Note: the PDK is modified. The flow below ran on IHP SG13G2 with a modified .lib file, in which the cells' delays, pin capacitances and power were randomly rescaled. The results are therefore not those of the original IHP SG13G2. The other PDK files (.lef, .gds, wire RC) are unchanged.

**src/rtl/alu_seq.sv**
```systemverilog
// Sequential ALU: single-cycle ADD/SUB/ADDU/SUBU/ROL/ROR, iterative MUL/DIV,
// valid/ready on both sides, NZCVGQOP flag vector registered with the result.
module alu_seq #(
  parameter int WIDTH = 8
) (
  input  logic             clk,
  input  logic             rst_n,
  input  logic             in_valid,
  output logic             in_ready,
  input  logic [2:0]       opcode,
  input  logic [WIDTH-1:0] a_in,
  input  logic [WIDTH-1:0] b_in,
  output logic             out_valid,
  input  logic             out_ready,
  output logic [WIDTH-1:0] result,
  output logic [7:0]       flags,
  output logic             busy
);

  localparam int SHW = $clog2(WIDTH);
  localparam logic [WIDTH-1:0] W_VEC = WIDTH'(WIDTH);

  typedef enum logic [1:0] {IDLE, BUSY, DONE} state_t;
  typedef enum logic [2:0] {
    OP_ADD, OP_SUB, OP_ADDU, OP_SUBU, OP_ROL, OP_ROR, OP_MUL, OP_DIV
  } op_t;

  state_t               state_q, state_d;
  op_t                  op_q;
  logic [WIDTH-1:0]     a_q, b_q;
  logic [SHW-1:0]       cnt_q;
  logic [2*WIDTH-1:0]   p_q, p_nxt;
  logic                 accept, is_iter, last_iter;
  logic [WIDTH-1:0]     s_r, f_r, b_mod;
  logic                 s_c, s_v, f_c, f_v;
  logic [WIDTH:0]       sum, diff, mul_sum;
  logic [WIDTH+1:0]     trial;
  logic [WIDTH-1:0]     rem_n;

  // Flag vector from the final result and the captured operands
  function automatic logic [7:0] mk_flags(input logic [WIDTH-1:0] r, a, b,
                                          input logic c, v);
    logic [SHW:0] pop;
    pop = '0;
    for (int unsigned i = 0; i < WIDTH; i++) pop = pop + (SHW+1)'(r[i]);
    return {r[WIDTH-1], r == '0, c, v, a > b, a == b, r[0],
            pop == (SHW+1)'(WIDTH/2)};
  endfunction

  assign in_ready  = (state_q == IDLE) | ((state_q == DONE) & out_ready);
  assign accept    = in_valid & in_ready;
  assign is_iter   = (opcode == OP_MUL) | (opcode == OP_DIV);
  assign last_iter = (cnt_q == SHW'(WIDTH-1));
  assign out_valid = (state_q == DONE);
  assign busy      = (state_q == BUSY);

  // Single-cycle operations, evaluated on the live inputs in the accept cycle
  always_comb begin
    sum   = {1'b0, a_in} + {1'b0, b_in};
    diff  = {1'b0, a_in} - {1'b0, b_in};
    b_mod = b_in % W_VEC;
    s_r   = sum[WIDTH-1:0];
    s_c   = 1'b0;
    s_v   = 1'b0;
    case (op_t'(opcode))
      OP_ADD: begin
        s_r = sum[WIDTH-1:0];
        s_c = sum[WIDTH];
        s_v = (a_in[WIDTH-1] == b_in[WIDTH-1]) & (s_r[WIDTH-1] != a_in[WIDTH-1]);
      end
      OP_SUB: begin
        s_r = diff[WIDTH-1:0];
        s_c = diff[WIDTH];
        s_v = (a_in[WIDTH-1] != b_in[WIDTH-1]) & (s_r[WIDTH-1] != a_in[WIDTH-1]);
      end
      OP_ADDU: begin
        s_c = sum[WIDTH];
        s_r = sum[WIDTH] ? '1 : sum[WIDTH-1:0];
      end
      OP_SUBU: begin
        s_c = diff[WIDTH];
        s_r = diff[WIDTH] ? '0 : diff[WIDTH-1:0];
      end
      // Last bit rotated out lands in R[0] (ROL) or R[MSB] (ROR); an amount
      // of zero leaves A untouched because A >> WIDTH is zero.
      OP_ROL: begin
        s_r = (a_in << b_mod) | (a_in >> (W_VEC - b_mod));
        s_c = (b_mod != '0) & s_r[0];
      end
      OP_ROR: begin
        s_r = (a_in >> b_mod) | (a_in << (W_VEC - b_mod));
        s_c = (b_mod != '0) & s_r[WIDTH-1];
      end
      default: ;
    endcase
  end

  // One MUL (shift-add) or DIV (restoring) step on the shared {hi, lo} register
  always_comb begin
    mul_sum = {1'b0, p_q[2*WIDTH-1:WIDTH]} + (p_q[0] ? {1'b0, a_q} : '0);
    trial   = {1'b0, p_q[2*WIDTH-1:WIDTH], p_q[WIDTH-1]} - {2'b00, b_q};
    rem_n   = trial[WIDTH+1] ? {p_q[2*WIDTH-2:WIDTH], p_q[WIDTH-1]}
                             : trial[WIDTH-1:0];
    if (op_q == OP_MUL) p_nxt = {mul_sum, p_q[WIDTH-1:1]};
    else                p_nxt = {rem_n, p_q[WIDTH-2:0], ~trial[WIDTH+1]};
    f_r = p_nxt[WIDTH-1:0];
    f_c = (op_q == OP_MUL) & (p_nxt[2*WIDTH-1:WIDTH] != '0);
    f_v = (op_q == OP_DIV) & (b_q == '0);
  end

  // State register
  always_ff @(posedge clk or negedge rst_n) begin
    if (!rst_n) state_q <= IDLE;
    else        state_q <= state_d;
  end

  // Next-state logic; DONE can chain directly into a new op when accepting
  always_comb begin
    state_d = state_q;
    case (state_q)
      IDLE:    if (accept) state_d = is_iter ? BUSY : DONE;
      BUSY:    if (last_iter) state_d = DONE;
      DONE: begin
        if (accept)         state_d = is_iter ? BUSY : DONE;
        else if (out_ready) state_d = IDLE;
      end
      default: state_d = IDLE;
    endcase
  end

  // Operand capture, iteration and result/flag registers
  always_ff @(posedge clk or negedge rst_n) begin
    if (!rst_n) begin
      op_q   <= OP_ADD;
      a_q    <= '0;
      b_q    <= '0;
      cnt_q  <= '0;
      p_q    <= '0;
      result <= '0;
      flags  <= '0;
    end else if (accept) begin
      op_q  <= op_t'(opcode);
      a_q   <= a_in;
      b_q   <= b_in;
      cnt_q <= '0;
      if (opcode == OP_MUL)      p_q <= {{WIDTH{1'b0}}, b_in};
      else if (opcode == OP_DIV) p_q <= {{WIDTH{1'b0}}, a_in};
      else begin
        result <= s_r;
        flags  <= mk_flags(s_r, a_in, b_in, s_c, s_v);
      end
    end else if (state_q == BUSY) begin
      p_q   <= p_nxt;
      cnt_q <= cnt_q + SHW'(1);
      if (last_iter) begin
        result <= f_r;
        flags  <= mk_flags(f_r, a_q, b_q, f_c, f_v);
      end
    end
  end

endmodule

```
**config.mk**
```make
export PLATFORM = ihp-sg13g2
export DESIGN_NAME = alu_seq
export DESIGN_NICKNAME = d
export VERILOG_FILES = /design/src/rtl/alu_seq.sv
export SDC_FILE = /design/constraint.sdc
export NUM_CORES = 1
export LEC_CHECK = 0
export BUFFER_PORTS_ARGS = -buffer_cell sg13g2_buf_2
export CORE_MARGIN = 18
export CORE_UTILIZATION = 64
export DETAILED_ROUTE_END_ITERATION = 12
export LIB_FILES = /design/modified/sg13g2_stdcell_typ_1p20V_25C.lib
export PLACE_DENSITY = 0.94
export SLEW_MARGIN = 20
export SYNTH_ARGS = -nofsm -noshare
export SYNTH_HDL_FRONTEND = slang
export SYNTH_SLANG_ARGS = --single-unit
```
**constraint.sdc**
```tcl
create_clock -name clk -period 3.5 [get_ports clk]
set_clock_uncertainty 0.1 [all_clocks]
set_input_delay 0.175 -clock clk [delete_from_list [all_inputs] [get_ports clk]]
set_output_delay 0.175 -clock clk [all_outputs]
set_load 0.01 [all_outputs]
```
**ihp-sg13g2_excerpts/config.mk**
```make
# Excerpt of ihp-sg13g2/config.mk
# The design's config.mk overrides what is set with ?=.
export DONT_USE_CELLS += \
sg13g2_lgcp_1 \
sg13g2_sighold \
sg13g2_slgcp_1 \
sg13g2_dfrbp_2
export CORE_MARGIN ?= 17.5
export PLACE_DENSITY ?= 0.65
export MIN_ROUTING_LAYER    ?= Metal2
export MAX_ROUTING_LAYER    ?= Metal5
```
**ihp-sg13g2_excerpts/tech.lef**
```lef
# Excerpt of ihp-sg13g2/lef/sg13g2_tech.lef
LAYER Metal1
  TYPE ROUTING ;
  DIRECTION HORIZONTAL ;
  PITCH 0.42 ;
  WIDTH 0.16 ;
END Metal1
LAYER Metal2
  TYPE ROUTING ;
  DIRECTION VERTICAL ;
  PITCH 0.48 ;
  WIDTH 0.20 ;
END Metal2
LAYER Metal3
  TYPE ROUTING ;
  DIRECTION HORIZONTAL ;
  PITCH 0.42 ;
  WIDTH 0.20 ;
END Metal3
LAYER Metal4
  TYPE ROUTING ;
  DIRECTION VERTICAL ;
  PITCH 0.48 ;
  WIDTH 0.20 ;
END Metal4
LAYER Metal5
  TYPE ROUTING ;
  DIRECTION HORIZONTAL ;
  PITCH 0.42 ;
  WIDTH 0.20 ;
END Metal5
# Excerpt of ihp-sg13g2/lef/sg13g2_stdcell.lef
SITE CoreSite
  CLASS CORE ;
  SIZE 0.48 BY 3.78 ;
END CoreSite
```
**ihp-sg13g2_excerpts/setRC.tcl**
```tcl
# Excerpt of ihp-sg13g2/setRC.tcl
# Resistance in kohm and capacitance in pF, per um of wire. Final timing uses extracted values instead.
set_layer_rc -layer Metal2 -resistance 2.53519E-03 -capacitance 1.69121E-04
set_layer_rc -layer Metal3 -resistance 1.54329E-03 -capacitance 1.82832E-04
set_layer_rc -layer Metal4 -resistance 6.31424E-04 -capacitance 1.66454E-04
set_layer_rc -layer Metal5 -resistance 6.84051E-04 -capacitance 8.57431E-05
set_wire_rc -signal -resistance 2.07259E-03 -capacitance 1.73072E-04
set_wire_rc -clock -resistance 2.48603E-03 -capacitance 1.44812E-04
```
**ihp-sg13g2_excerpts/modified/cells.lib**
```liberty
/* modified .lib (not the original values) */
/* Excerpt of the modified library that the flow read. Cells: for some kinds of gate, the type with
   the most total area after synthesis of the first run. Some cells of the worst setup path after
   layout of the first run are included. Delay tables are given for some arcs of that path, cut to
   the rows and columns near its slews and loads. Of an arc's conditions, only those that set its
   delay on the path are kept. Further tables are examples, with their first few index points only.
   Other cells, attributes and tables are omitted. */
/* /design/modified/sg13g2_stdcell_typ_1p20V_25C.lib (modified) */
library (sg13g2_stdcell_typ_1p20V_25C) {
  delay_model : table_lookup;
  capacitive_load_unit (1,pf);
  leakage_power_unit : "1pW";
  time_unit : "1ns";
  voltage_unit : "1V";
  nom_voltage : 1.2;
  power_lut_template (POWER_7x7ds1) {
    variable_1 : input_transition_time;
    variable_2 : total_output_net_capacitance;
  }
  lu_table_template (TIMING_DELAY_7x7ds1) {
    variable_1 : input_net_transition;
    variable_2 : total_output_net_capacitance;
  }
  power_lut_template (passive_POWER_7x1ds1) {
    variable_1 : input_transition_time;
  }
  cell (sg13g2_a21oi_1) {
    area : 9.072;
    cell_leakage_power : 91.5816;
    pin (Y) {
      direction : "output";
      function : "!((A1*A2)+B1)";
    }
    pin (A1) {
      direction : "input";
      capacitance : 0.00253169;
    }
    pin (A2) {
      direction : "input";
      capacitance : 0.00256157;
    }
    pin (B1) {
      direction : "input";
      capacitance : 0.00241776;
    }
  }
  cell (sg13g2_a22oi_1) {
    area : 10.8486;
    pin (Y) {
      direction : "output";
      function : "!((A1*A2)+(B1*B2))";
      timing () {
        related_pin : "A1";
        timing_sense : negative_unate;
        timing_type : combinational;
        when : "(A2 * B1)";
        cell_rise (TIMING_DELAY_7x7ds1) {
          index_1 ("0.0186, 0.0966, 0.174");
          index_2 ("0.001, 0.0234, 0.039");
          values ( \
            "0.0578606, 0.198539, 0.295043", \
            "0.08777, 0.234176, 0.331079", \
            "0.105556, 0.26384, 0.36161" \
          );
        }
      }
    }
    pin (A1) {
      direction : "input";
      capacitance : 0.00260703;
    }
    pin (A2) {
      direction : "input";
      capacitance : 0.00260038;
    }
    pin (B1) {
      direction : "input";
      capacitance : 0.00255181;
    }
    pin (B2) {
      direction : "input";
      capacitance : 0.00253293;
    }
  }
  cell (sg13g2_and2_1) {
    area : 9.072;
    cell_leakage_power : 83.9421;
    pin (X) {
      direction : "output";
      function : "(A*B)";
      timing () {
        related_pin : "A";
        timing_sense : positive_unate;
        timing_type : combinational;
        cell_rise (TIMING_DELAY_7x7ds1) {
          index_1 ("0.0186, 0.0966, 0.174");
          index_2 ("0.001, 0.0234, 0.039");
          values ( \
            "0.0702754, 0.143187, 0.189512", \
            "0.104396, 0.17834, 0.224584", \
            "0.126788, 0.201607, 0.248091" \
          );
        }
      }
    }
    pin (A) {
      direction : "input";
      capacitance : 0.00241543;
    }
    pin (B) {
      direction : "input";
      capacitance : 0.00240931;
    }
  }
  cell (sg13g2_buf_1) {
    area : 7.2576;
    cell_leakage_power : 121.349;
    pin (X) {
      direction : "output";
      function : "A";
    }
    pin (A) {
      direction : "input";
      capacitance : 0.00183335;
    }
  }
  cell (sg13g2_buf_2) {
    area : 9.072;
    pin (X) {
      direction : "output";
      function : "A";
      timing () {
        related_pin : "A";
        timing_sense : positive_unate;
        timing_type : combinational;
        cell_rise (TIMING_DELAY_7x7ds1) {
          index_1 ("0.0186, 0.0966, 0.174, 0.3294, 0.6408");
          index_2 ("0.001, 0.0468, 0.078");
          values ( \
            "0.068964, 0.155228, 0.209059", \
            "0.115015, 0.202609, 0.256381", \
            "0.144812, 0.234228, 0.288082", \
            "0.187934, 0.282552, 0.335529", \
            "0.247153, 0.353931, 0.406353" \
          );
        }
      }
    }
    pin (A) {
      direction : "input";
      capacitance : 0.0021216;
    }
  }
  cell (sg13g2_dfrbpq_1) {
    area : 48.9888;
    cell_leakage_power : 290.994;
    pin (Q) {
      direction : "output";
      function : "IQ";
      timing () {
        related_pin : "CLK";
        timing_sense : non_unate;
        timing_type : rising_edge;
        cell_rise (TIMING_DELAY_7x7ds1) {
          index_1 ("0.0186, 0.0966, 0.174");
          index_2 ("0.001, 0.0234, 0.039");
          values ( \
            "0.200079, 0.283592, 0.339036", \
            "0.24817, 0.332419, 0.388012", \
            "0.281027, 0.36512, 0.420699" \
          );
        }
      }
    }
    pin (CLK) {
      direction : "input";
      capacitance : 0.00243732;
      internal_power () {
        rise_power (passive_POWER_7x1ds1) {
          index_1 ("0.0186, 0.0966");
          values ( \
            "0.0131457, 0.012686" \
          );
        }
      }
    }
    pin (D) {
      direction : "input";
      capacitance : 0.00124927;
    }
    pin (RESET_B) {
      direction : "input";
      capacitance : 0.00447626;
    }
    ff (IQ,IQN) {
      clear : "RESET_B'";
      clocked_on : "CLK";
      next_state : "D";
    }
  }
  cell (sg13g2_inv_1) {
    area : 5.4432;
    cell_leakage_power : 75.6038;
    pin (Y) {
      direction : "output";
      function : "!(A)";
      timing () {
        related_pin : "A";
        timing_sense : negative_unate;
        timing_type : combinational;
        cell_rise (TIMING_DELAY_7x7ds1) {
          index_1 ("0.0186, 0.0966");
          index_2 ("0.001, 0.0234, 0.039");
          values ( \
            "0.0195365, 0.0806521, 0.12173", \
            "0.0378417, 0.12101, 0.163725" \
          );
        }
      }
    }
    pin (A) {
      direction : "input";
      capacitance : 0.00332624;
    }
  }
  cell (sg13g2_mux2_1) {
    area : 18.144;
    cell_leakage_power : 142.877;
    pin (X) {
      direction : "output";
      function : "(!S*A0)+(S*A1)";
      timing () {
        related_pin : "A0";
        timing_sense : positive_unate;
        timing_type : combinational;
        cell_fall (TIMING_DELAY_7x7ds1) {
          index_1 ("0.0966, 0.174, 0.3294");
          index_2 ("0.001, 0.0234, 0.039");
          values ( \
            "0.130071, 0.206347, 0.244388", \
            "0.154248, 0.232815, 0.271156", \
            "0.19032, 0.274117, 0.313344" \
          );
        }
      }
    }
    pin (A0) {
      direction : "input";
      capacitance : 0.00325324;
    }
    pin (A1) {
      direction : "input";
      capacitance : 0.00337499;
    }
    pin (S) {
      direction : "input";
      capacitance : 0.00590886;
    }
  }
  cell (sg13g2_nand2_1) {
    area : 7.2576;
    cell_leakage_power : 48.7474;
    pin (Y) {
      direction : "output";
      function : "!(A*B)";
      internal_power () {
        related_pin : "B";
        rise_power (POWER_7x7ds1) {
          index_1 ("0.0186, 0.0966, 0.174");
          index_2 ("0.001, 0.0234");
          values ( \
            "0.00168797, 0.00181564", \
            "0.00155596, 0.00169785", \
            "0.00165664, 0.00164448" \
          );
        }
      }
    }
    pin (A) {
      direction : "input";
      capacitance : 0.0026262;
    }
    pin (B) {
      direction : "input";
      capacitance : 0.00271009;
    }
  }
  cell (sg13g2_nand2b_1) {
    area : 9.072;
    pin (Y) {
      direction : "output";
      function : "!(!A_N*B)";
      timing () {
        related_pin : "A_N";
        timing_sense : positive_unate;
        timing_type : combinational;
        cell_fall (TIMING_DELAY_7x7ds1) {
          index_1 ("0.0186, 0.0966, 0.174");
          index_2 ("0.001, 0.0234, 0.039");
          values ( \
            "0.102746, 0.260245, 0.365335", \
            "0.155567, 0.314039, 0.419381", \
            "0.188338, 0.347296, 0.452642" \
          );
        }
      }
    }
    pin (A_N) {
      direction : "input";
      capacitance : 0.00204038;
    }
    pin (B) {
      direction : "input";
      capacitance : 0.00275309;
    }
  }
  cell (sg13g2_nand4_1) {
    area : 10.8864;
    pin (Y) {
      direction : "output";
      function : "!(A*B*C*D)";
      timing () {
        related_pin : "B";
        timing_sense : negative_unate;
        timing_type : combinational;
        cell_fall (TIMING_DELAY_7x7ds1) {
          index_1 ("0.174, 0.3294");
          index_2 ("0.001, 0.0234");
          values ( \
            "0.189479, 0.511016", \
            "0.233156, 0.601598" \
          );
        }
      }
    }
    pin (A) {
      direction : "input";
      capacitance : 0.00261264;
    }
    pin (B) {
      direction : "input";
      capacitance : 0.00273941;
    }
    pin (C) {
      direction : "input";
      capacitance : 0.00275645;
    }
    pin (D) {
      direction : "input";
      capacitance : 0.0027294;
    }
  }
  cell (sg13g2_nor2_1) {
    area : 7.2576;
    cell_leakage_power : 47.2664;
    pin (Y) {
      direction : "output";
      function : "!(A+B)";
      timing () {
        related_pin : "A";
        timing_sense : negative_unate;
        timing_type : combinational;
        cell_rise (TIMING_DELAY_7x7ds1) {
          index_1 ("0.0186, 0.0966, 0.174");
          index_2 ("0.001, 0.0234");
          values ( \
            "0.0474011, 0.195396", \
            "0.07414, 0.230565", \
            "0.0886688, 0.261251" \
          );
        }
      }
    }
    pin (A) {
      direction : "input";
      capacitance : 0.00264539;
    }
    pin (B) {
      direction : "input";
      capacitance : 0.00253958;
    }
  }
  cell (sg13g2_o21ai_1) {
    area : 9.072;
    cell_leakage_power : 113.976;
    pin (Y) {
      direction : "output";
      function : "!((A1+A2)*B1)";
      timing () {
        related_pin : "A2";
        timing_sense : negative_unate;
        timing_type : combinational;
        cell_rise (TIMING_DELAY_7x7ds1) {
          index_1 ("0.0966, 0.174");
          index_2 ("0.001, 0.0234, 0.039");
          values ( \
            "0.133604, 0.383028, 0.546768", \
            "0.164984, 0.435928, 0.600335" \
          );
        }
      }
      internal_power () {
        related_pin : "B1";
        rise_power (POWER_7x7ds1) {
          index_1 ("0.0186, 0.0966, 0.174");
          index_2 ("0.001, 0.0234, 0.039");
          values ( \
            "0.00148448, 0.00193465, 0.00192797", \
            "0.00135005, 0.00172776, 0.00176192", \
            "0.00148002, 0.00160096, 0.00172048" \
          );
        }
      }
    }
    pin (A1) {
      direction : "input";
      capacitance : 0.00404586;
    }
    pin (A2) {
      direction : "input";
      capacitance : 0.00400872;
    }
    pin (B1) {
      direction : "input";
      capacitance : 0.00385156;
    }
  }
  cell (sg13g2_or2_1) {
    area : 9.072;
    cell_leakage_power : 65.4901;
    pin (X) {
      direction : "output";
      function : "(A+B)";
    }
    pin (A) {
      direction : "input";
      capacitance : 0.00291312;
    }
    pin (B) {
      direction : "input";
      capacitance : 0.0027106;
    }
  }
  cell (sg13g2_or3_1) {
    area : 12.7008;
    pin (X) {
      direction : "output";
      function : "(A+B+C)";
      timing () {
        related_pin : "C";
        timing_sense : positive_unate;
        timing_type : combinational;
        cell_fall (TIMING_DELAY_7x7ds1) {
          index_1 ("0.0186, 0.0966, 0.174");
          index_2 ("0.001, 0.0234");
          values ( \
            "0.170086, 0.282914", \
            "0.213371, 0.327181", \
            "0.248191, 0.363975" \
          );
        }
      }
    }
    pin (A) {
      direction : "input";
      capacitance : 0.00306119;
    }
    pin (B) {
      direction : "input";
      capacitance : 0.0029826;
    }
    pin (C) {
      direction : "input";
      capacitance : 0.00283563;
    }
  }
  cell (sg13g2_xnor2_1) {
    area : 14.5152;
    cell_leakage_power : 229.825;
    pin (Y) {
      direction : "output";
      function : "!(A^B)";
      timing () {
        related_pin : "A";
        timing_sense : non_unate;
        timing_type : combinational;
        cell_rise (TIMING_DELAY_7x7ds1) {
          index_1 ("0.0186, 0.0966, 0.174");
          index_2 ("0.001, 0.0234");
          values ( \
            "0.0766985, 0.262845", \
            "0.115532, 0.308202", \
            "0.139657, 0.347377" \
          );
        }
      }
    }
    pin (A) {
      direction : "input";
      capacitance : 0.00680237;
    }
    pin (B) {
      direction : "input";
      capacitance : 0.00615686;
    }
  }
}
```
(results with the modified .lib)
# [Word level (Yosys, flattened, before mapping)]
# Cells that the tools add are included.
[word_totals] wordCells=117 output_inout_bits=19 ff_bits=56 input_bits=23
[op_classes] shift=4 eq_ne=26 reduce_logical=14 add_sub_neg=20 n_mux=30 magnitude_cmp=2 bitwise=13
[op_table] operator="2-to-1 mux 8 bit" count=14
[op_table] operator="2-to-1 mux 16 bit" count=5
[op_table] operator="case mux 8 bit (5 select lines)" count=1
[op_table] operator="adder 4 x 1 -> 4 bit" count=8
[op_table] operator="zero test 8 bit" count=3
[op_table] operator="equality test 3 bit (second input constant)" count=7
[op_table] operator="adder 8 x 8 -> 9 bit" count=2
[op_table] operator="equality test 8 bit" count=2
[op_table] operator="> comparator 8 bit" count=2
[op_table] operator="bitwise OR 8 bit" count=2
[op_table] operator="nonzero test 8 bit" count=2
[op_table] operator="2-to-1 mux 2 bit" count=5
[op_table] operator="subtractor 9 x 8 -> 10 bit" count=1
[op_table] operator="subtractor 8 x 8 -> 9 bit" count=1
[op_table] operator="adder 3 x 1 -> 4 bit" count=2
[op_table] operator="bitwise AND 1 bit" count=8
[op_table] operator="equality test 4 x 3 -> 1 bit (second input constant)" count=2
[op_table] operator="<< shifter 8 x 3 -> 8 bit" count=1
[op_table] operator="<< shifter 8 x 8 -> 8 bit" count=1
[op_table] operator="right shift 8 x 3 -> 8 bit" count=1
[op_table] operator="right shift 8 x 8 -> 8 bit" count=1
[op_table] operator="adder 2 x 1 -> 3 bit" count=2
[op_table] operator="equality test 3 x 2 -> 1 bit (second input constant)" count=2
[op_table] operator="2-to-1 mux 3 bit" count=2
[op_table] operator="23 further kinds" count=32

# [Longest topological paths before layout]
# Gate-level depths: netlist of the first run.
[depth] word_depth=15 depth_mapped=17 ltp_nobuf=13

# [Worst setup path after synthesis of the first run]
# No wires, ideal clock.
[synth_timing] path_kind="input to register" startpoint="input port b_in[0]" endpoint="register flags[0]" n_path_buf=5 t_required_ps=3236 slack_ps=606 setup_time_ps=164 arrival_time_ps=2629 cell_stages=16 cell_sequence="buf_4 > buf_2 > buf_2 > buf_2 > mux4_1 > nor2_1 > a21oi_1 > a221oi_1 > buf_1 > xnor2_1 > or3_1 > and3_1 > o21ai_1 > nand4_1 > a21oi_1 > a22oi_1"
[synth_via] elab_chain_len=15 elab_cells_between_ends=23 cone_classes="10 x add/sub; 1 x eq/ne; 4 x shift; 6 x mux; 2 x bitwise"
[synth_rtl] item="from (decl)" line="12" rtl="input logic [WIDTH-1:0] b_in,"
[synth_rtl] item="subtractor 4 x 3 -> 5 bit" line="87, 91"
[synth_rtl] item="<< shifter 8 x 8 -> 8 bit or right shift 8 x 8 -> 8 bit (tied branches)" line="91, 87"
[synth_rtl] item="bitwise OR 8 bit (on tied branches)" line="91, 87"
[synth_rtl] item="case mux 8 bit (5 select lines) *" line="65" rtl="case (op_t'(opcode))"
[synth_rtl] item="adder 1 x 1 -> 2 bit" line="45" rtl="for (int unsigned i = 0; i < WIDTH; i++) pop = pop + (SHW+1)'(r[i]);"
[synth_rtl] item="adder 2 x 1 -> 3 bit" line="45"
[synth_rtl] item="adder 3 x 1 -> 4 bit" line="45"
[synth_rtl] item="adder 4 x 1 -> 4 bit (3 in a row)" line="45"
[synth_rtl] item="adder 4 x 1 -> 4 bit *" line="45"
[synth_rtl] item="equality test 4 x 3 -> 1 bit *" line="47" rtl="pop == (SHW+1)'(WIDTH/2)};"
[synth_rtl] item="2-to-1 mux 8 bit *" line="147" rtl="else if (opcode == OP_DIV) p_q <= {{WIDTH{1'b0}}, a_in};"
[synth_rtl] item="2-to-1 mux 8 bit *" line="146" rtl="if (opcode == OP_MUL) p_q <= {{WIDTH{1'b0}}, b_in};"
[synth_rtl] item="2-to-1 mux 8 bit *" line="141" rtl="end else if (accept) begin"
[synth_rtl] item="to (signal assigned)" line="150" rtl="flags <= mk_flags(s_r, a_in, b_in, s_c, s_v);"
[synth_rtl] item="to (signal assigned)" line="157" rtl="flags <= mk_flags(f_r, a_q, b_q, f_c, f_v);"
[synth_rtl] item="to (decl)" line="16" rtl="output logic [7:0] flags,"
# Every way passes the cells marked *; elsewhere a longest branch is shown, timed or not. The select of a mux whose other input is x is not followed.
# A chain may end at the register's enable or synchronous reset.

# [Worst setup path in the final report of the first run]
[layout_timing] startpoint="input port b_in[2]" endpoint="register flags[0]"
# Same word-level chain as after synthesis.

# [Use of the excerpt's cells after synthesis of the first run]
[synth_cell_usage] cell="dfrbpq_1" count=54 area_um2=2645.4
[synth_cell_usage] cell="o21ai_1" count=102 area_um2=925.3
[synth_cell_usage] cell="nand2_1" count=104 area_um2=754.8
[synth_cell_usage] cell="a21oi_1" count=77 area_um2=698.5
[synth_cell_usage] cell="mux2_1" count=32 area_um2=580.6
[synth_cell_usage] cell="buf_1" count=78 area_um2=566.1
[synth_cell_usage] cell="nor2_1" count=78 area_um2=566.1
[synth_cell_usage] cell="xnor2_1" count=34 area_um2=493.5
[synth_cell_usage] cell="nand2b_1" count=36 area_um2=326.6
[synth_cell_usage] cell="a22oi_1" count=27 area_um2=292.9
[synth_cell_usage] cell="inv_1" count=39 area_um2=212.3
[synth_cell_usage] cell="nand4_1" count=17 area_um2=185.1
[synth_cell_usage] cell="and2_1" count=20 area_um2=181.4
[synth_cell_usage] cell="or2_1" count=19 area_um2=172.4
[synth_cell_usage] cell="buf_2" count=18 area_um2=163.3
[synth_cell_usage] cell="or3_1" count=3 area_um2=38.1
[synth_cell_usage] cell="other types (19)" count=192 area_um2=2522.0
[synth_cell_usage] cell="all cells" count=930 area_um2=11324.5

# [Slew, load and delay along the final worst setup path of the first run]
# With extracted wires. A load is pins plus wire; the timer also models wire resistance, so a delay can differ from the table's value at that load.
[layout_launch] path_kind="input to register" port_arrival_ns=0.1750
[layout_arcs] cell="buf_2" arc="A -> X" edge_in_out="rise -> rise" input_wire_delay_ns=0.0000 input_slew_ns=0.0001 output_load_pF=0.0251 cell_delay_ns=0.1030 t_out_ns=0.2780
[layout_arcs] cell="buf_1" arc="A -> X" edge_in_out="rise -> rise" input_wire_delay_ns=0.0002 input_slew_ns=0.0738 output_load_pF=0.0294 cell_delay_ns=0.1919 t_out_ns=0.4701
[layout_arcs] cell="nand2b_1" arc="A_N -> Y" edge_in_out="rise -> rise" input_wire_delay_ns=0.0002 input_slew_ns=0.1548 output_load_pF=0.0163 cell_delay_ns=0.2402 t_out_ns=0.7105
[layout_arcs] cell="a21oi_1" arc="B1 -> Y" edge_in_out="rise -> fall" input_wire_delay_ns=0.0003 input_slew_ns=0.1341 output_load_pF=0.0029 cell_delay_ns=0.0611 t_out_ns=0.7720
[layout_arcs] cell="nand2b_1" arc="A_N -> Y" edge_in_out="fall -> fall" input_wire_delay_ns=0.0000 input_slew_ns=0.0516 output_load_pF=0.0068 cell_delay_ns=0.1661 t_out_ns=0.9380
[layout_arcs] cell="or3_1" arc="C -> X" edge_in_out="fall -> fall" input_wire_delay_ns=0.0000 input_slew_ns=0.1015 output_load_pF=0.0132 cell_delay_ns=0.2775 t_out_ns=1.2156
[layout_arcs] cell="o21ai_1" arc="A1 -> Y" edge_in_out="fall -> rise" input_wire_delay_ns=0.0002 input_slew_ns=0.0976 output_load_pF=0.0145 cell_delay_ns=0.2924 t_out_ns=1.5082
[layout_arcs] cell="nand4_1" arc="B -> Y" edge_in_out="rise -> fall" input_wire_delay_ns=0.0002 input_slew_ns=0.2735 output_load_pF=0.0044 cell_delay_ns=0.2706 t_out_ns=1.7790
[layout_arcs] cell="nand3b_1" arc="B -> Y" edge_in_out="fall -> rise" input_wire_delay_ns=0.0000 input_slew_ns=0.1882 output_load_pF=0.0256 cell_delay_ns=0.3012 t_out_ns=2.0802
[layout_arcs] cell="buf_2" arc="A -> X" edge_in_out="rise -> rise" input_wire_delay_ns=0.0003 input_slew_ns=0.2348 output_load_pF=0.0225 cell_delay_ns=0.2045 t_out_ns=2.2850
[layout_arcs] cell="nand2_1" arc="A -> Y" edge_in_out="rise -> fall" input_wire_delay_ns=0.0002 input_slew_ns=0.0759 output_load_pF=0.0095 cell_delay_ns=0.1437 t_out_ns=2.4290
[layout_arcs] cell="o21ai_1" arc="A2 -> Y" edge_in_out="fall -> rise" input_wire_delay_ns=0.0001 input_slew_ns=0.1216 output_load_pF=0.0029 cell_delay_ns=0.1658 t_out_ns=2.5949
[layout_arcs] cell="a21o_1" arc="B1 -> X" edge_in_out="rise -> rise" input_wire_delay_ns=0.0000 input_slew_ns=0.1232 output_load_pF=0.0074 cell_delay_ns=0.1219 t_out_ns=2.7168
[layout_arcs] cell="nand4_1" arc="C -> Y" edge_in_out="rise -> fall" input_wire_delay_ns=0.0000 input_slew_ns=0.0524 output_load_pF=0.0044 cell_delay_ns=0.1931 t_out_ns=2.9099
[layout_arcs] cell="mux2_1" arc="A0 -> X" edge_in_out="fall -> fall" input_wire_delay_ns=0.0000 input_slew_ns=0.1804 output_load_pF=0.0030 cell_delay_ns=0.1626 t_out_ns=3.0725
[layout_arcs] cell="a22oi_1" arc="A1 -> Y" edge_in_out="fall -> rise" input_wire_delay_ns=0.0000 input_slew_ns=0.0409 output_load_pF=0.0020 cell_delay_ns=0.0726 t_out_ns=3.1452
[layout_path_end] arrival_time_ns=3.1452 t_required_ns=3.5255 slack_ns=0.3803

(results with the modified .lib)
==> results of run 1 <==
-- final cells by class --
type / count / area (um^2)
Clock buffer: 11 / 149
Fill cell: 861 / 5340
Inverter: 39 / 212
Multi-Input combinational cell: 731 / 7560
Sequential cell: 54 / 2650
Timing Repair Buffer: 143 / 1120
-- routing by layer --
layer	wire length (um)	up-vias	track usage [%]	part of all wire, %
Metal5	92	-	0	0.37
Metal4	2430	14	1.10	9.7
Metal3	10600	395	17.1	42
Metal2	12100	3122	31.0	48
Metal1	-	3359	-	-
-- worst min path at each step --
stage,from,end,depth (start not counted)
finish,out_ready,state_q[1],3
global route,out_ready,state_q[1],3
CTS,out_ready,state_q[1],3
detailed placement,result[5],result[5],2
global placement,result[5],result[5],2
floorplan,rst_n,a_q[0],0
-- synthesized netlist by cell type, types with 27 or more instances --
cell type  number
dfrbpq_1       54
buf_1          78
mux2_1         32
nand2_1       104
nor2_1         78
nand3_1        35
xnor2_1        34
inv_1          39
a22oi_1        27
o21ai_1       102
nand2b_1       36
a21oi_1        77
-- logic make-up (layout without fill, tap and decap cells) --
kind of cell | Yosys count | in the layout | synth area share (%)
simple gates | 392 | 392 | 29.9
compound gates | 244 | 244 | 21.6
buf+inv | 145 | 193 | 9.92
flops | 54 | 54 | 23.4
xor+xnor | 53 | 53 | 6.79
mux | 42 | 42 | 8.49
-- worst max-delay path: stages --
cell	delay, ns
buf_2	0.10
buf_1	0.19
nand2b_1	0.24
a21oi_1	0.06
nand2b_1	0.17
or3_1	0.28
o21ai_1	0.29
nand4_1	0.27
nand3b_1	0.30
buf_2	0.20
nand2_1	0.14
o21ai_1	0.17
a21o_1	0.12
nand4_1	0.19
mux2_1	0.16
a22oi_1	0.07
-- power breakdown --
| group | internal, mW | switching, mW |
|---|---|---|
| clock network | 0.160 | 0.120 |
| registers | 1.36 | 0.165 |
| logic | 0.777 | 0.910 |
| total | 2.29 | 1.20 |
-- stage by stage --
stage          hold WS, ns  total power [mW]  cell area, um^2
6_report            0.0443              3.49            11700
4_1_cts             0.0260              3.46            11700
5_1_grt            0.00745              3.70            11700
3_5_place_dp         0.246              3.18            11500
3_3_place_gp         0.244              3.12            11500
2_1_floorplan        0.199              2.80            11300
-- flip-flops by register name, summed over array words and instances, names as in the netlist --
signal and flops:
b_q 8, result 8, a_q 8, state_q 2
p_q 16, cnt_q 3, flags 6, op_q 3
==> flow_summary.json, run 1 <==
{
  "status": "complete, no violations",
  "end_kind": "flop",
  "period_share_pct": 89.1,
  "ys_seq_area_share_pct": 23.4,
  "start_kind": "input pin",
  "start_util_pct": 66.5,
  "vdd_drop_max_uv": 10700,
  "final_common_cell": "nand2_1",
  "grt_start_max_net_pins": 9,
  "fin_crit_ns": 3.12,
  "setup-tns-final_ns": 0,
  "drv_cap": 0,
  "wl_mm": 25.2,
  "regToRegSetupSlack_ns": 0.46,
  "netlist.top_cell.by_area": "dfrbpq_1",
  "ys_types": 35,
  "root_buffer": "buf_4",
  "cts_buffers": 9,
  "gp_congestion": 0.523,
  "dp_cells": 967,
  "clk_path_buf_depth": 2,
  "ys_ff_latch": 54,
  "synth.top_cells.by_area": "dfrbpq_1 (23%), o21ai_1 (8.2%), nand2_1 (6.7%)",
  "viasPerCell": 7.04,
  "path_clk_slew_ns": 0.06,
  "worst_slack_ns": 0.380,
  "synth_cells": 930,
  "synthesis.area_um2": 11300,
  "dieArea_um2": 28600,
  "ctsResizeCount": 0,
  "chipWidth_um": 169,
  "fmaxAchievable_mhz": 321,
  "final_core_util_pct": 68.6,
  "final_max_slew_viol_count": 0,
  "routedWlPerCell_um": 25.7,
  "grt_pass1_vias": 6355,
  "crit_fanout": 7,
  "overflow": 0,
  "cts_setup_buffers": 0,
  "grt_setup_unrepaired": "false",
  "rr_worst_depth": 12,
  "avgSynthCellArea_um2": 12.2,
  "antenna_left": 0,
  "core_area_um2": 17000,
  "cts_max_level": 3,
  "r2r_end": "flags[5]",
  "grt_first_pass_wirelength_mm": 40.0,
  "crit_type": "in -> reg",
  "r2r-start": "p_q[8]",
  "synth.net_count": 953,
  "fin_cells": 978,
  "maxSlewHeadroom_pct": 78.5,
  "final_cell_mix": "nand2_1 (104), o21ai_1 (102), buf_1 (98)",
  "post-place-ws_ns": 0.140,
  "hp-class": "in -> reg",
  "diodes": 0,
  "clock_latency_ns": 0.29,
  "worst-slew-pin-transition_ns": 0.539,
  "track_usage_pct": 11.9,
  "powerDensity_nw_per_um2": 299,
  "hold_viol_final": 0,
  "clock-sinks": 54,
  "drv_fanout": 0,
  "cts_tree": "done",
  "arrival_ns": 3.15,
  "drive_above_1_share_pct": 6.44,
  "first_iter_violations": 594,
  "place_hpwl_mm": 20.5,
  "drcViolationCount": 0,
  "area_growth_pct": 3.16,
  "leakage_nw": 304,
  "ios": 42,
  "rows": 34,
  "num_vias": 6890,
  "ys_warn_count": 1,
  "yosysTopAreaCellShare_pct": 23.4,
  "crit_path_end": "flags[0]",
  "startpoint": "b_in[2]",
  "fin_nets": 1001,
  "io_buffers": 41,
  "nWellTaps": 0,
  "ctsHoldBuffers": 0,
  "antenna_found_initial": 0,
  "required_ns": 3.53,
  "synthFlopType": "dfrbpq_1",
  "dr.pass1.iters": 5,
  "setup_viol": 0,
  "die_y_um": 169
}
(Power assumes the default switching activity.)
==> run 2, diff against run 1 <==
--- a/config.mk
+++ b/config.mk
@@ -7,10 +7,10 @@
 export LEC_CHECK = 0
 export BUFFER_PORTS_ARGS = -buffer_cell sg13g2_buf_2
 export CORE_MARGIN = 18
-export CORE_UTILIZATION = 64
+export CORE_UTILIZATION = 47
 export DETAILED_ROUTE_END_ITERATION = 12
 export LIB_FILES = /design/modified/sg13g2_stdcell_typ_1p20V_25C.lib
-export PLACE_DENSITY = 0.94
+export PLACE_DENSITY = 0.74
 export SLEW_MARGIN = 20
 export SYNTH_ARGS = -nofsm -noshare
 export SYNTH_HDL_FRONTEND = slang
(results with the modified .lib)
==> run 2 against run 1 <==
Net effect:
- sequential share of layout area shrank 0.29 points
- combinational power hardly changed
- die area increased by 28%
- worst hold slack improved by 0.066 ns
- critical path type unchanged
- largest power group unchanged
==> flow_summary.json, run 2 (synthesis results as in run 1) <==
{
  "status": "complete, no violations",
  "routedWlPerCell_um": 26.2,
  "slowest_stage": "or3_1",
  "crit_fanout": 8,
  "period_share_pct": 94.5,
  "post-place-ws_ns": 0.0584,
  "end_kind": "flop",
  "leakage_nw": 596,
  "antenna_left": 0,
  "start_kind": "input pin",
  "root_buffer": "buf_8",
  "fin_crit_ns": 3.31,
  "cts_buffers": 9,
  "hp-class": "in -> reg",
  "drv_fanout": 0,
  "grt_start_max_net_pins": 9,
  "stdcell_area_um2": 11800,
  "fmaxAchievable_mhz": 302,
  "critical-path-top-delay-family": "simple AND/OR/NAND/NOR gates",
  "setup_viol": 0,
  "maxSlewHeadroom_pct": 83.1,
  "largest_register": "p_q",
  "worst_slack_ns": 0.192,
  "ctsHoldBuffers": 0,
  "wl_mm": 25.8,
  "clock-sinks": 54,
  "place_hpwl_mm": 21.2,
  "drive_above_1_share_pct": 6.59,
  "final_cell_mix": "buf_1 (105), nand2_1 (104), o21ai_1 (102)",
  "worstPathCellList": "buf_2 > buf_1 > buf_1 > buf_1 > nand2_1 > xor2_1 > a22oi_1 > o21ai_1 > a221oi_1 > xnor2_1 > or3_1 > and3_1 > o21ai_1 > nand4_1 > a21oi_1 > a22oi_1",
  "final_common_cell": "buf_1",
  "path_clk_slew_ns": 0.04,
  "ios": 42,
  "dieArea_um2": 36600,
  "rows": 40,
  "antenna_found_initial": 0,
  "grt_first_pass_wirelength_mm": 40.6,
  "cts_tree": "done",
  "clock_latency_ns": 0.21,
  "place_area_um2": 11600,
  "fillers": 1397,
  "required_ns": 3.46,
  "dr.pass1.iters": 5,
  "setup-tns-final_ns": 0,
  "track_usage_pct": 9.37,
  "num_vias": 6780,
  "cts_max_level": 3,
  "viasPerCell": 6.87,
  "nWellTaps": 0,
  "vdd_drop_max_uv": 3420,
  "area_growth_pct": 4.49,
  "first_iter_violations": 525,
  "hold_viol_final": 0,
  "clk_path_buf_depth": 2,
  "arrival_ns": 3.26,
  "diodes": 0,
  "powerDensity_nw_per_um2": 308,
  "grt_setup_unrepaired": "false",
  "chipWidth_um": 191,
  "crit_top_cell": "buf_1",
  "drcViolationCount": 0,
  "final_core_util_pct": 50.6,
  "io_buffers": 41,
  "final_max_slew_viol_count": 0,
  "grt_pass1_vias": 6391,
  "drv_cap": 0,
  "crit_path_max_incr_delay_ns": 0.32,
  "worst-slew-pin-transition_ns": 0.424,
  "overflow": 0,
  "fin_nets": 1010,
  "core_area_um2": 23400,
  "gp_congestion": 0.548,
  "largest_reg_flops": 16,
  "die_y_um": 191,
  "crit_type": "in -> reg",
  "cp_num_buf_inv": 4,
  "start_util_pct": 48.5
}
[run 2: cell types whose count changed in the layout (fill, tap and decap cells not counted)]
cell   previous run  this run
buf_4             9         0
buf_8             0         9
buf_1            98       105
buf_2            47        49
[run 2: layer usage]
metal | wire length (um) | part of all wire, % | up-vias | GRT usage [%]
Metal1 | - | - | 3378 | -
Metal2 | 12800 | 49 | 3128 | 23.3
Metal3 | 11400 | 44 | 274 | 14.7
Metal4 | 1700 | 6.6 | 0 | 0.562
Metal5 | 0 | 0 | - | 0
[run 2: worst register-to-register path, stage by stage (launching register included)]
cell      delay [ns]
dfrbpq_1        0.32
nor2b_1         0.26
a221oi_1        0.17
or4_1           0.41
a221oi_1        0.19
nor2_1          0.14
mux2_1          0.17
buf_1           0.18
nand4_1         0.14
nand4_1         0.36
nor2b_1         0.12
a22oi_1         0.09
nor2_1          0.09
nor2_1          0.07
a22oi_1         0.09
[run 2: repair_timing]
item / 4_1_cts / 5_1_grt
setup buffers: 0 / 2
setup endpoints to repair: 0 / 1
resized for setup: 0 / 0
hold endpoints to repair: 0 / 0
[run 2: path summary, 6_finish.rpt]
path | start | endpoint | slack (ns) | depth (start not counted)
max reg2reg | b_q[0] | flags[0] | 0.44 | 14
max in group asynchronous | rst_n | b_q[3] | 2.28 | 4
max | b_in[0] | flags[0] | 0.19 | 16
min reg2reg | result[5] | result[5] | 0.26 | 2
min in group asynchronous | rst_n | cnt_q[2] | 0.16 | 1
min | out_ready | state_q[1] | 0.11 | 3
[run 2: final cells by class]
class,instances,area (um^2),area share (%)
inverter,39,212,1.79
clock buffer,11,230,1.95
multi-input combinational,731,7560,63.9
sequential,54,2650,22.4
timing repair buffer,152,1190,10.0
[run 2: stage by stage]
stage / power (mW) / hold WS (ns) / std cells
floorplan: 2.80 / 0.199 / 930
global placement: 3.17 / 0.243 / 974
detailed placement: 3.19 / 0.246 / 974
CTS: 3.63 / 0.0910 / 985
global route: 3.86 / 0.100 / 987
finish: 3.65 / 0.110 / 987
[run 2: power by group]
part | switching (mW) | internal, mW
Combinational | 0.902 | 0.784
Sequential | 0.162 | 1.36
Clock | 0.136 | 0.303
Total | 1.20 | 2.45
==> run 3, diff against run 2 <==
--- a/config.mk
+++ b/config.mk
@@ -7,10 +7,10 @@
 export LEC_CHECK = 0
 export BUFFER_PORTS_ARGS = -buffer_cell sg13g2_buf_2
 export CORE_MARGIN = 18
-export CORE_UTILIZATION = 47
+export CORE_UTILIZATION = 55
 export DETAILED_ROUTE_END_ITERATION = 12
 export LIB_FILES = /design/modified/sg13g2_stdcell_typ_1p20V_25C.lib
-export PLACE_DENSITY = 0.74
+export PLACE_DENSITY = 0.83
 export SLEW_MARGIN = 20
 export SYNTH_ARGS = -nofsm -noshare
 export SYNTH_HDL_FRONTEND = slang
(results with the modified .lib)
==> run 3 against run 2 <==
Net effect:
- maximum frequency is 2.1% higher
- total power is 0.25% lower
- critical path type unchanged
- die area is 12% lower
- register-to-register slack worse by 0.12 ns
==> flow_summary.json, run 3 (synthesis results as in run 1) <==
{
  "nWellTaps": 0,
  "final_max_slew_viol_count": 0,
  "cts_tree": "done",
  "fin_nets": 1004,
  "cts_max_level": 3,
  "diodes": 0,
  "swShare_pct": 32.8,
  "start_kind": "input pin",
  "post-place-ws_ns": 0.0283,
  "p_clk_share_pct": 11.9,
  "fillers": 1179,
  "routedWlPerCell_um": 25.6,
  "clock_latency_ns": 0.22,
  "status": "complete, no violations",
  "hp-class": "in -> reg",
  "grt_start_max_net_pins": 9,
  "cts_buffers": 9,
  "clock-sinks": 54,
  "required_ns": 3.45,
  "drv_cap": 0,
  "viasPerCell": 6.89,
  "io_buffers": 41,
  "first_iter_violations": 530,
  "overflow": 0,
  "worst_slack_ns": 0.260,
  "p_int_mw": 2.45,
  "startpoint": "b_in[0]",
  "drv_fanout": 0,
  "place_hpwl_mm": 20.5,
  "hold_path.startpoint": "out_ready",
  "grt_pass1_vias": 6336,
  "largest_reg_flops": 16,
  "timing.hold.ws_ns": 0.106,
  "setup-tns-final_ns": 0,
  "leakage_nw": 432,
  "crit_type": "in -> reg",
  "fin_crit_ns": 3.24,
  "start_util_pct": 56.6,
  "dieArea_um2": 32200,
  "core_area_um2": 20000,
  "chipWidth_um": 180,
  "final_common_cell": "nand2_1",
  "p_sw_mw": 1.19,
  "die_y_um": 180,
  "stdcell_area_um2": 11800,
  "fmaxAchievable_mhz": 309,
  "power_frac_comb_pct": 46.0,
  "antenna_found_initial": 0,
  "arrival_ns": 3.19,
  "crit_fanout": 6,
  "area_growth_pct": 4.12,
  "power_mw": 3.64,
  "drive_above_1_share_pct": 6.73,
  "dr.pass1.iters": 5,
  "track_usage_pct": 10.5,
  "wl_mm": 25.1,
  "num_vias": 6760,
  "final_cell_mix": "nand2_1 (104), o21ai_1 (102), buf_1 (98)",
  "grt_setup_unrepaired": "false",
  "clk_path_buf_depth": 2,
  "path_clk_slew_ns": 0.04,
  "antenna_left": 0,
  "regToRegSetupSlack_ns": 0.32,
  "pwr-share-seq_pct": 42.0,
  "period_share_pct": 92.6,
  "r2r-start": "p_q[8]",
  "vdd_drop_max_uv": 6630,
  "gp_congestion": 0.506,
  "hold_viol_final": 0,
  "largest_register": "p_q",
  "powerDensity_nw_per_um2": 309,
  "grt_first_pass_wirelength_mm": 40.0,
  "ios": 42,
  "place_area_um2": 11500,
  "ctsResizeCount": 0,
  "drcViolationCount": 0,
  "end_kind": "flop",
  "maxSlewHeadroom_pct": 76.0,
  "root_buffer": "buf_8",
  "setup_viol": 0,
  "rows": 37,
  "worst-slew-pin-transition_ns": 0.602
}
==> run 3: cell count changes in the layout (fill, tap and decap cells not counted) <==
cell	change
buf_2	+1
buf_1	-7
==> run 3: timing repair <==
item                       CTS  global route
hold buffers                 0             0
setup endpoints to repair    0             1
setup buffers                0             6
==> run 3: final cells by class <==
cell class              instances  area (um^2)  area share [%]
repair buffers                146         1150            9.72
multi-input cells             731         7560            64.1
inverters                      39          212            1.80
clock buffers                  11          230            1.95
flip-flops and latches         54         2650            22.4
==> run 3: metal layers <==
layer	vias up	wire length, um	track usage [%]	part of all wire [%]
Metal2	3071	12300	26.4	49
Metal3	327	10900	16.4	43
Metal5	-	58	0	0.23
Metal4	6	1820	0.323	7.2
Metal1	3356	-	-	-
==> run 3: stage by stage <==
step           util (%)  instances
6_report           58.9        981
5_1_grt            58.9        981
4_1_cts            58.7        975
3_5_place_dp       57.6        964
3_3_place_gp       57.6        964
2_1_floorplan         -        930
==> run 3: power by group through the flow <==
stage / clock (mW) / sequential [mW] / combinational (mW)
finish: 0.435 / 1.53 / 1.68
global route: 0.460 / 1.56 / 1.83
CTS: 0.437 / 1.53 / 1.64
floorplan: 0 / 1.43 / 1.37
global placement: 0 / 1.54 / 1.60
detailed placement: 0 / 1.54 / 1.64
==> run 3: worst max-delay path: stages <==
cell	delay, ns
buf_2	0.13
buf_1	0.21
nand2b_2	0.24
nand2_2	0.15
a221oi_1	0.14
or3_1	0.29
o21ai_1	0.19
nand4_1	0.25
buf_1	0.17
buf_1	0.13
a21oi_2	0.11
o21ai_1	0.19
and3_1	0.17
o21ai_1	0.16
nand4_1	0.28
a21oi_1	0.13
a22oi_1	0.09
==> run 3: path summary, 6_finish.rpt <==
check,endpoint,cells after the start
max reg2reg,flags[5],12
max,flags[0],17
min,state_q[1],3
min in group asynchronous,cnt_q[2],1
min reg2reg,result[5],2
max in group asynchronous,b_q[2],5
